--- config.mk ---
export PLATFORM = ihp-sg13g2
export DESIGN_NAME = window_3x3_gen
export DESIGN_NICKNAME = d
export VERILOG_FILES = /design/src/rtl/img_pkg.sv /design/src/rtl/line_buffer.sv /design/src/rtl/window_3x3_gen.sv
export SDC_FILE = /design/constraint.sdc
export NUM_CORES = 1
export LEC_CHECK = 0
export BUFFER_PORTS_ARGS = -buffer_cell sg13g2_buf_2
export CORE_MARGIN = 24
export CORE_UTILIZATION = 63
export CTS_BUF_LIST = sg13g2_buf_8
export DETAILED_ROUTE_END_ITERATION = 7
export GPL_ROUTABILITY_DRIVEN = 0
export GPL_TIMING_DRIVEN = 0
export PLACE_DENSITY = 0.93
export REMOVE_ABC_BUFFERS = 1
export SYNTH_ARGS = -nofsm -noshare
export SYNTH_HDL_FRONTEND = slang
export SYNTH_SLANG_ARGS = --single-unit
export TNS_END_PERCENT = 5
--- constraint.sdc ---
create_clock -name clk -period 2.3 [get_ports clk]
set_input_delay 0.69 -clock clk [delete_from_list [all_inputs] [get_ports clk]]
set_output_delay 0.69 -clock clk [all_outputs]
set_load 0.02 [all_outputs]
--- src/rtl/img_pkg.sv ---
// Shared image-pipeline constants used by the window generator and the Kirsch edge stages.
package img_pkg;
  localparam int unsigned PIX_W_DEF      = 8;
  localparam int unsigned IMG_WIDTH_DEF  = 64;
  localparam int unsigned IMG_HEIGHT_DEF = 64;
endpackage

--- src/rtl/line_buffer.sv ---
// One image row of pixel storage: combinational read at idx, registered write at idx.
module line_buffer #(
  parameter int unsigned DEPTH = 64,
  parameter int unsigned PIX_W = 8
) (
  input  logic                     clk,
  input  logic                     we,
  input  logic [$clog2(DEPTH)-1:0] idx,
  input  logic [PIX_W-1:0]         din,
  output logic [PIX_W-1:0]         dout
);
  logic [PIX_W-1:0] mem_q [DEPTH];

  assign dout = mem_q[idx];

  // Contents are never reset; unread until two full rows have been rewritten.
  always_ff @(posedge clk) begin
    if (we) mem_q[idx] <= din;
  end
endmodule

--- src/rtl/window_3x3_gen.sv ---
// Raster-scan 3x3 window generator: two line buffers plus a shifting register window,
// presenting only fully interior windows one cycle after the bottom-right pixel arrives.
module window_3x3_gen
  import img_pkg::*;
#(
  parameter int unsigned IMG_WIDTH  = IMG_WIDTH_DEF,
  parameter int unsigned IMG_HEIGHT = IMG_HEIGHT_DEF,
  parameter int unsigned PIX_W      = PIX_W_DEF
) (
  input  logic             clk,
  input  logic             rst,
  input  logic             frame_start,
  input  logic             in_valid,
  input  logic [PIX_W-1:0] pix_in,
  output logic [PIX_W-1:0] p1,
  output logic [PIX_W-1:0] p2,
  output logic [PIX_W-1:0] p3,
  output logic [PIX_W-1:0] p4,
  output logic [PIX_W-1:0] p5,
  output logic [PIX_W-1:0] p6,
  output logic [PIX_W-1:0] p7,
  output logic [PIX_W-1:0] p8,
  output logic [PIX_W-1:0] p9,
  output logic             out_valid,
  output logic             frame_done
);
  localparam int unsigned COL_W = $clog2(IMG_WIDTH);
  localparam int unsigned ROW_W = $clog2(IMG_HEIGHT);

  logic [COL_W-1:0] col_q, col_d, cur_col;
  logic [ROW_W-1:0] row_q, row_d, cur_row;
  logic [PIX_W-1:0] lb0_rd, lb1_rd;
  logic [PIX_W-1:0] win_q [3][3];
  logic [PIX_W-1:0] win_d [3][3];
  logic [PIX_W-1:0] p_q [9];
  logic [PIX_W-1:0] p_d [9];
  logic             out_valid_q, out_valid_d;
  logic             frame_done_q, frame_done_d;
  logic             last_col, last_row, win_ok;

  // lb0 holds the previous row, lb1 the row before that; lb1 is fed from lb0's old value.
  line_buffer #(.DEPTH(IMG_WIDTH), .PIX_W(PIX_W)) u_lb0 (
    .clk  (clk),
    .we   (in_valid),
    .idx  (cur_col),
    .din  (pix_in),
    .dout (lb0_rd)
  );

  line_buffer #(.DEPTH(IMG_WIDTH), .PIX_W(PIX_W)) u_lb1 (
    .clk  (clk),
    .we   (in_valid),
    .idx  (cur_col),
    .din  (lb0_rd),
    .dout (lb1_rd)
  );

  always_comb begin
    col_d        = col_q;
    row_d        = row_q;
    win_d        = win_q;
    p_d          = p_q;
    out_valid_d  = 1'b0;
    frame_done_d = 1'b0;

    // frame_start forces this pixel to (0,0) before it is used anywhere.
    cur_col  = frame_start ? '0 : col_q;
    cur_row  = frame_start ? '0 : row_q;
    last_col = (cur_col == COL_W'(IMG_WIDTH - 1));
    last_row = (cur_row == ROW_W'(IMG_HEIGHT - 1));
    win_ok   = (cur_row >= ROW_W'(2)) && (cur_col >= COL_W'(2));

    if (in_valid) begin
      col_d = last_col ? '0 : cur_col + COL_W'(1);
      if (last_col) row_d = last_row ? '0 : cur_row + ROW_W'(1);
      else          row_d = cur_row;

      for (int r = 0; r < 3; r++) begin
        win_d[r][0] = win_q[r][1];
        win_d[r][1] = win_q[r][2];
      end
      win_d[0][2] = lb1_rd;
      win_d[1][2] = lb0_rd;
      win_d[2][2] = pix_in;

      if (win_ok) begin
        out_valid_d  = 1'b1;
        frame_done_d = last_col && last_row;
        for (int r = 0; r < 3; r++)
          for (int c = 0; c < 3; c++)
            p_d[r*3 + c] = win_d[r][c];
      end
    end
  end

  always_ff @(posedge clk) begin
    if (rst) begin
      col_q        <= '0;
      row_q        <= '0;
      out_valid_q  <= 1'b0;
      frame_done_q <= 1'b0;
      for (int r = 0; r < 3; r++)
        for (int c = 0; c < 3; c++)
          win_q[r][c] <= '0;
      for (int i = 0; i < 9; i++) p_q[i] <= '0;
    end else begin
      col_q        <= col_d;
      row_q        <= row_d;
      out_valid_q  <= out_valid_d;
      frame_done_q <= frame_done_d;
      win_q        <= win_d;
      p_q          <= p_d;
    end
  end

  assign p1         = p_q[0];
  assign p2         = p_q[1];
  assign p3         = p_q[2];
  assign p4         = p_q[3];
  assign p5         = p_q[4];
  assign p6         = p_q[5];
  assign p7         = p_q[6];
  assign p8         = p_q[7];
  assign p9         = p_q[8];
  assign out_valid  = out_valid_q;
  assign frame_done = frame_done_q;
endmodule

# After elaboration in Yosys (flattened, before gate mapping)
# Memories as Yosys holds them, arrays and structs flattened.
# Index checks and enable logic that the tools add are counted.
# Widths: inputs -> output; s select.
# classes
add_sub_neg,2
order_cmp,2
n_eq_ne,2
muxes,8
bitwise_logic,2
reduce_logical,5
# ops
cell,count
$mux 6,5
$add 6x1->6 const B,2
$eq 6x6->1 const B,2
$ge 6x2->1 const B,2
$mux 1,3
$reduce_or 3->1,1
$logic_and 1x1->1,2
$not 1->1,2
$reduce_and 2->1,1
$reduce_or 2->1,1
# word_totals
register_bits,134
ram_bits,1024
wordCells,42
memories,2
# mem_list
memory,depth,width,read_ports,rd_clocked_by_memory_dff,wr,line,source
u_lb0.mem_q,64,8,1,0,1,line_buffer.sv:12,logic [PIX_W-1:0] mem_q [DEPTH];
u_lb1.mem_q,64,8,1,0,1,line_buffer.sv:12,

# Logic depth before layout (Yosys ltp)
# Gate-level depths: netlist of run 1.
# depth
depth_word,5
mapped_depth,15
mapped_depth_nobuf,7

# By module
# From an unflattened synthesis of run 1, not the netlist that was laid out.
# unflattened
hier_cells,4268
area_unflattened_um2,101322.7
# modules_own_cells
mod,n_inst,cells_each,area_per_inst_um2
line_buffer,2,1817,44849.0
window_3x3_gen,1,634,11624.7

# Worst setup path before layout of run 1
# Ideal clock, no wire load.
# synth_timing
path_type,in2reg
startpoint,in frame_start
endpoint,mem u_lb1.mem_q[31][4]
setup_time_ns,0.123
arrival_time_ns,1.919
t_required_ns,2.177
slack_ns,0.258
stages,14
path_cell_list,buf_8 nor2b_2 buf_8 and2_1 buf_4 buf_16 a221oi_1 a21oi_1 a21o_1 nor4_2 buf_8 buf_16 buf_16 a21oi_2
# synth_between
elab_chain_len,2
# synth_rtl
item,line,source
"start, declared",window_3x3_gen.sv:12,"input logic frame_start,"
$mux 6 *,window_3x3_gen.sv:67,cur_col = frame_start ? '0 : col_q;
$mem_v2 64x8,n/a,
"end, declared",line_buffer.sv:12,
# Every way passes the cells marked *; elsewhere a longest branch is shown, timed or not.

# Worst setup path in the final report of run 1
# layout_timing
startpoint,reg col_q[2]
endpoint,mem u_lb1.mem_q[44][3]
# layout_between
elab_chain_len,2
# layout_rtl
item,line,source
"start, declared",window_3x3_gen.sv:30,"logic [COL_W-1:0] col_q, col_d, cur_col;"
"start signal, assigned",window_3x3_gen.sv:107,col_q <= col_d;
$mux 6 *,window_3x3_gen.sv:67,
$mem_v2 64x8,n/a,
# Marks and branches as above.

==> results of run 1 <==
-- routing by layer --
metal,share of wire,vias to the layer above
Metal1,-,21070
Metal5,0.030,-
Metal4,0.26,1422
Metal2,0.36,26663
Metal3,0.34,8975
-- flip-flops by register name, indices dropped and copies added (netlist names) --
register	flops
u_lb0.mem_q	512
u_lb1.mem_q	512
win_q	48
p1	8
p2	8
p3	8
p4	8
p5	8
p6	8
p7	8
p8	8
p9	8
col_q	6
row_q	6
frame_done	1
out_valid	1
-- worst max-delay path by stage --
stage	startpoint	to	cells past startpoint
after floorplan	col_q[0]	u_lb1.mem_q[62][2]	7
after global placement	col_q[0]	u_lb1.mem_q[23][4]	7
after detailed placement	frame_start	u_lb1.mem_q[46][3]	21
after CTS	frame_start	u_lb1.mem_q[26][3]	20
after global routing	col_q[2]	u_lb1.mem_q[40][3]	18
final	col_q[2]	u_lb1.mem_q[44][3]	19
-- logic make-up after synthesis --
kind of cell | share of synthesized area
buffers and inverters | 0.09243
and+or+nand+nor | 0.1090
DFF | 0.5337
other | 0.00006828
xor gates and xnor gates | 0.0001366
muxes | 0.1581
AOI/OAI and AO/OA | 0.1066
-- stage by stage --
step	power (mW)	worst slack [ns]	cell area (µm²)	TNS [ns]
final	44.29	-0.6961	122600	-466.08
after floorplan	29.75	-7.970	104900	-6428.86
after global placement	30.84	-16.13	105700	-
after detailed placement	30.23	-3.587	111400	-2757.00
after global routing	44.58	-0.6133	122600	-337.88
after CTS	42.52	-0.4143	120500	-238.71
-- power groups by stage --
stage	combinational [mW]	sequential [mW]	clock, mW
global route	3.75	27.7	13.1
detailed placement	2.23	28.0	0
finish	3.76	27.7	12.8
global placement	2.71	28.1	0
CTS	2.93	27.7	11.9
floorplan	1.70	28.0	0
-- worst reg2reg max path: stages (launching register included) --
cell and delay, ns:
dfrbpq_2 0.27, buf_8 0.13, buf_16 0.10, buf_16 0.08, inv_4 0.05, buf_16 0.10, buf_8 0.09, and2_2 0.14
buf_8 0.13, buf_16 0.11, buf_16 0.08, a22oi_1 0.10, nand3_1 0.28, a221oi_1 0.42, and4_2 0.32, buf_8 0.10
buf_16 0.08, buf_16 0.11, buf_16 0.10, a21oi_2 0.06
-- Yosys cell counts, drive strengths merged, types with 19 or more instances --
cell type | number | area [µm²]
buf | 588 | 9767
mux2 | 924 | 16770
nand4 | 83 | 903.6
or2 | 19 | 172.4
nand3 | 172 | 1560
and3 | 21 | 266.7
and2 | 22 | 199.6
dfrbpq | 1158 | 56730
nand2b | 111 | 1007
a21o | 21 | 266.7
nor2 | 407 | 2972
a22oi | 228 | 2473
a221oi | 27 | 391.9
o21ai | 283 | 2567
nor2b | 37 | 342.9
nand2 | 469 | 3404
a21oi | 452 | 5630
nor3 | 20 | 232.2
-- repair_timing --
item                                    in CTS  in global routing
endpoints found under the setup margin    1123               1091
setup buffers                              101                 47
gates resized for setup                    661                264
gates cloned                                 0                  0
endpoints found under the hold margin        0                  0
pin swaps                                   70                 57
-- area by class of cell --
| class | count | share of cell area |
|---|---|---|
| repair buffers | 983 | 0.1025 |
| inverters | 9 | 0.0005179 |
| flip-flops and latches | 1158 | 0.4627 |
| clock buffers | 209 | 0.04021 |
| clock inverters | 1 | 0.00005919 |
| tie cells | 1158 | 0.06854 |
| multi-input cells | 3334 | 0.3255 |
==> results.md, run 1 <==
* Status: finished with violations
* Failing checks: design-rule violations, max-fanout violations, negative setup slack
* Clk sink count at 1,158
* Hold Path Sink: u_lb1.mem_q[3][1]
* Top FF cell, synth: dfrbpq_1
* FF-to-FF Start: col_q[2]
* CTS Root Cell: buf_8
* H-tree levels at 5
* First drt pass iteration count at 8
* Hold path depth at 2
* GRT Metal4 Usage at 0.1089
* Final worst-path setup slack at -0.6961 ns
* Inst Count DP at 6,526
* Reg2Reg Depth at 19
* Combinational share of power at 0.085
* Final hold violation count at 0
* Clock slew at reported path FFs at 0.05 ns
* CP Max Fanout at 8
* Vias/cell at 8.484
* Worst slew margin at 0.7478
* Tmin final at 2.996 ns
* Sequential area share after synthesis at 0.5337
* TritonCTS clock tree: built
* Initial antenna violation count at 0
* Synthesized netlist cell count at 5,090
* PortBufs at 85
* Power Density at 361.2 nW/µm²
* Setup violators final at 1,092
* Internal at 35.70 mW
* Multi-input combinational cell area at 39,910 µm²
* Final Max Slew Viols at 0
* Post-DRT Antenna Nets at 0
* Worst skew pair latency at 0.51 ns
* Post-CTS Hold Buffers at 0
* Post-Syn Area at 106,300 µm²
* Hold Startpoint: u_lb1.mem_q[3][1]
* Largest net degree at the start of global routing at 17
* Number of fill cells in the layout at 5,500
* CP Class: register to register
* Total CTS buffers at 194
* Tap cells at 0
* Vias in the first global route at 50.39k
* Setup crit end kind: register
* Leakage at 3980 nW
* Iteration-0 DRC Markers at 10.73k
* Hold Crit Class: register to register
* WP buf/inv at 13
* Metal3 Use GR at 0.2636
* Sw Share at 0.1939
* Top delay family on crit path: buffers and inverters
* Max_cap viols at 0
* Core area at 167,500 µm²
* Initial Utilization at 0.6345
* RSZ-0062 raised after global routing: true
* Metal4 WL at 100,700 µm
* Ports at 86
* Metal2 Use GR at 0.4487
* Final Non-Filler Cells at 6,852
* Slowest library cell on the worst path: a221oi_1
* CP Launch Type: register
* Layout cell share with drive strength beyond 1 at 0.1602
* WL final at 382,200 µm
* Reg area at 56,730 µm²
* Fmax at 333.8 MHz
* Die Span X at 458.8 µm
* Die Area at 210,500 µm²
* Synth unique cells at 37
* CTS max path bufs at 4
* CP most frequent cell: buf_16
* Metal3 wire len at 131,700 µm
* Vias at 58.13k
* Ant diodes at 0
* Worst-path cell chain: buf_8 -> buf_16 -> buf_16 -> inv_4 -> buf_16 -> buf_8 -> and2_2 -> buf_8 -> buf_16 -> buf_16 -> a22oi_1 -> nand3_1 -> a221oi_1 -> and4_2 -> buf_8 -> buf_16 -> buf_16 -> buf_16 -> a21oi_2
* Remaining global-route overflow at 0
* Metal2 Wirelength at 138,200 µm
* Skew final at 0.03695 ns
* Period utilization at 1.303
* Least-Margin Pin Slew at 0.6323 ns
* Hold slack final at 0.2836 ns
* Crit path required time at 2.65 ns
* Flop-to-flop setup slack at -0.70 ns
* Reg2Reg Capture Point: u_lb1.mem_q[44][3]
* Commonest non-fill, non-tap cell in the layout: tiehi
* Drt wl/cell at 55.78 µm
* Yosys warns at 1
* Critical path arrival at 3.35 ns
* Most frequent cells in the layout: tiehi (1,158), dfrbpq_1 (1,155), mux2_1 (924)
* DR DRC count at 49
* Area delta synth->final at 15.34%
* Finished Core Util at 0.7318
* Synthesized flop and latch total at 1,158
* Reg power frac at 0.626
* Final HPWL DP at 201,000 µm
* Switching pwr at 8.587 mW
* GRT busiest layer: Metal2
* Die Y at 458.8 µm
* First-pass GRT wire length at 467,400 µm
* Std cell rows at 108
* VDD IR max at 5.904 mV
* Clock share of power at 0.289
* GRT Overall Usage at 0.2009
* Fin nets at 6,850
* Max-fanout violation count at 1
* Synthesized area per cell at 20.89 µm²
* Crit-path max cell delay at 0.42 ns
Power figures use the tool's default switching activity.
==> inputs of run 2 (changes only) <==
- CORE_UTILIZATION: 63 -> 65
- PLACE_DENSITY: 0.93 -> 0.95
- clock period: 2.3 -> 3.9 ns (I/O delays scaled with it)
==> results.md, run 2 (same netlist as run 1, synthesis figures left out) <==
* CP Class: input pin to register (was register to register)
* Fmax at 245.5 MHz
* Fin nets at 6,730 (was 6,850)
* PortBufs at 85 (unchanged)
* First-pass GRT wire length at 442,800 µm (was 467,400 µm)
* Max_cap viols at 0 (unchanged)
* Setup violators final at 292 (was 1,092)
* CTS Root Cell: buf_8 (unchanged)
* Reg2Reg Depth at 14 (was 19)
* Period utilization at 1.044
* Tmin final at 4.073 ns
* Tap cells at 0 (unchanged)
* Skew final at 0.02691 ns (was 0.03695 ns)
* VDD IR max at 5.251 mV (was 5.904 mV)
* Status: finished with violations (unchanged)
* Hold path depth at 2 (unchanged)
* RSZ-0062 raised after global routing: true (unchanged)
* Initial antenna violation count at 0 (unchanged)
* TritonCTS clock tree: built (unchanged)
* Worst skew pair latency at 0.48 ns (was 0.51 ns)
* Metal4 WL at 66,490 µm (was 100,700 µm)
* Final HPWL DP at 206,000 µm (was 201,000 µm)
* Drt wl/cell at 47.30 µm (was 55.78 µm)
* DR DRC count at 0 (was 49)
* Final Max Slew Viols at 0 (unchanged)
* Post-CTS Hold Buffers at 0 (unchanged)
* Die Y at 452.4 µm (was 458.8 µm)
* Clock slew at reported path FFs at 0.03 ns (was 0.05 ns)
* Layout cell share with drive strength beyond 1 at 0.1117 (was 0.1602)
* Final hold violation count at 0 (unchanged)
* Setup crit end kind: register (unchanged)
* Crit path depth at 19 (unchanged)
* Least-Margin Pin Slew at 1.176 ns (was 0.6323 ns)
* CTS max path bufs at 4 (unchanged)
* Hold Crit Class: register to register (unchanged)
* GRT Overall Usage at 0.1943 (was 0.2009)
* Vias at 52.49k (was 58.13k)
* Crit path required time at 4.23 ns (was 2.65 ns)
* Biggest regs: u_lb0.mem_q: 512 flops, u_lb1.mem_q: 512 flops, win_q: 48 flops (unchanged)
* CP Launch Type: input pin (was register)
* Clk sink count at 1,158 (unchanged)
* Core area at 161,900 µm² (was 167,500 µm²)
* Commonest non-fill, non-tap cell in the layout: tiehi (unchanged)
* Std cell rows at 106 (was 108)
* Metal2 Wirelength at 124,900 µm (was 138,200 µm)
* Worst slew margin at 0.5312 (was 0.7478)
* Hold slack final at 0.2865 ns (was 0.2836 ns)
* Remaining global-route overflow at 0 (unchanged)
* Largest net degree at the start of global routing at 17 (unchanged)
* H-tree levels at 5 (unchanged)
* Crit-path max cell delay at 0.36 ns (was 0.42 ns)
* Post-DRT Antenna Nets at 0 (unchanged)
* Most frequent cells in the layout: tiehi (1,158), dfrbpq_1 (1,157), mux2_1 (924) (was tiehi (1,158), dfrbpq_1 (1,155), mux2_1 (924))
* Leakage at 3763 nW (was 3980 nW)
* Metal3 wire len at 118,300 µm (was 131,700 µm)
* Total CTS buffers at 194 (unchanged)
* DP Worst Slack at -3.176 ns (was -3.587 ns)
* Inst Count DP at 6,514 (was 6,526)
* Vias in the first global route at 48.83k (was 50.39k)
* Failing checks: max-fanout violations, negative setup slack (was design-rule violations, max-fanout violations, negative setup slack)
* Iteration-0 DRC Markers at 7,404 (was 10.73k)
* CP most frequent cell: buf_4 (was buf_16)
* Final worst-path setup slack at -0.1733 ns (was -0.6961 ns)
* Final Non-Filler Cells at 6,732 (was 6,852)
* WP buf/inv at 12 (was 13)
* Area delta synth->final at 10.02% (was 15.34%)
* WL final at 318,400 µm (was 382,200 µm)
* First drt pass iteration count at 6 (was 8)
* Final Instance Area at 117,000 µm² (was 122,600 µm²)
* Ant diodes at 0 (unchanged)
* CP Max Fanout at 8 (unchanged)
* Top delay family on crit path: buffers and inverters (unchanged)
* Worst-path cell chain: buf_4 -> buf_8 -> buf_2 -> buf_8 -> nor2b_2 -> buf_8 -> buf_4 -> and2_1 -> buf_4 -> buf_4 -> buf_4 -> a22oi_1 -> nand3_1 -> a22oi_1 -> and4_2 -> buf_2 -> buf_1 -> buf_1 -> o21ai_1 (was buf_8 -> buf_16 -> buf_16 -> inv_4 -> buf_16 -> buf_8 -> and2_2 -> buf_8 -> buf_16 -> buf_16 -> a22oi_1 -> nand3_1 -> a221oi_1 -> and4_2 -> buf_8 -> buf_16 -> buf_16 -> buf_16 -> a21oi_2)
* Die Area at 204,700 µm² (was 210,500 µm²)
* Die Span X at 452.4 µm (was 458.8 µm)
* Vias/cell at 7.796 (was 8.484)
* Max-fanout violation count at 1 (unchanged)
* Critical path arrival at 4.41 ns (was 3.35 ns)
* Initial Utilization at 0.6565 (was 0.6345)
* Post-DP Area at 111,300 µm² (was 111,400 µm²)
* Ports at 86 (unchanged)
* Final setup TNS at -21.51 ns (was -466.08 ns)
* Power Density at 215.7 nW/µm² (was 361.2 nW/µm²)
* Slowest library cell on the worst path: nand3_1 (was a221oi_1)
[run 2: area by class of cell]
type | count | area [µm²]
clock buffer | 209 | 4930
multi-input combinational | 3334 | 39780
timing repair buffer | 863 | 7044
fill | 5686 | 44990
tie | 1158 | 8404
sequential | 1158 | 56730
clock inverter | 1 | 7.258
inverter | 9 | 58.06
[run 2: worst register-to-register path: cells and delay by family (launching register included)]
| kind | cells | stage delay, ns |
|---|---|---|
| flip-flops | 1 | 0.20 |
| buffers and inverters | 10 | 2.15 |
| multiplexers | 1 | 0.17 |
| AND/OR/NAND/NOR | 3 | 1.36 |
[run 2: metrics by stage]
stage,utilization,power [mW]
detailed placement,0.6873,17.84
CTS,0.7213,24.80
global route,0.7222,25.48
floorplan,-,17.55
finish,0.7222,25.22
global placement,0.6528,18.18
[run 2: final timing paths]
check | start | to | slack, ns
max | frame_start | u_lb1.mem_q[26][5] | -0.17
min | u_lb1.mem_q[39][6] | u_lb1.mem_q[39][6] | 0.29
max reg2reg | col_q[1] | u_lb0.mem_q[41][2] | -0.12
min reg2reg | u_lb1.mem_q[39][6] | u_lb1.mem_q[39][6] | 0.29
[run 2: repair_timing]
item	4_1_cts	5_1_grt
pin swaps	16	7
resized for setup	174	33
endpoints found under the hold margin	0	0
endpoints found under the setup margin	999	408
setup buffers	14	2
[run 2: report_power, final]
part	internal, mW	total, mW	switching [mW]
Sequential	16.3	16.4	0.0888
Clock	3.96	7.29	3.33
Combinational	0.407	1.57	1.17
[run 2: per-layer routing]
layer | part of all wire | GRT usage
Metal2 | 0.39 | 0.4371
Metal3 | 0.37 | 0.2628
Metal4 | 0.21 | 0.09046
Metal5 | 0.027 | 0.01170
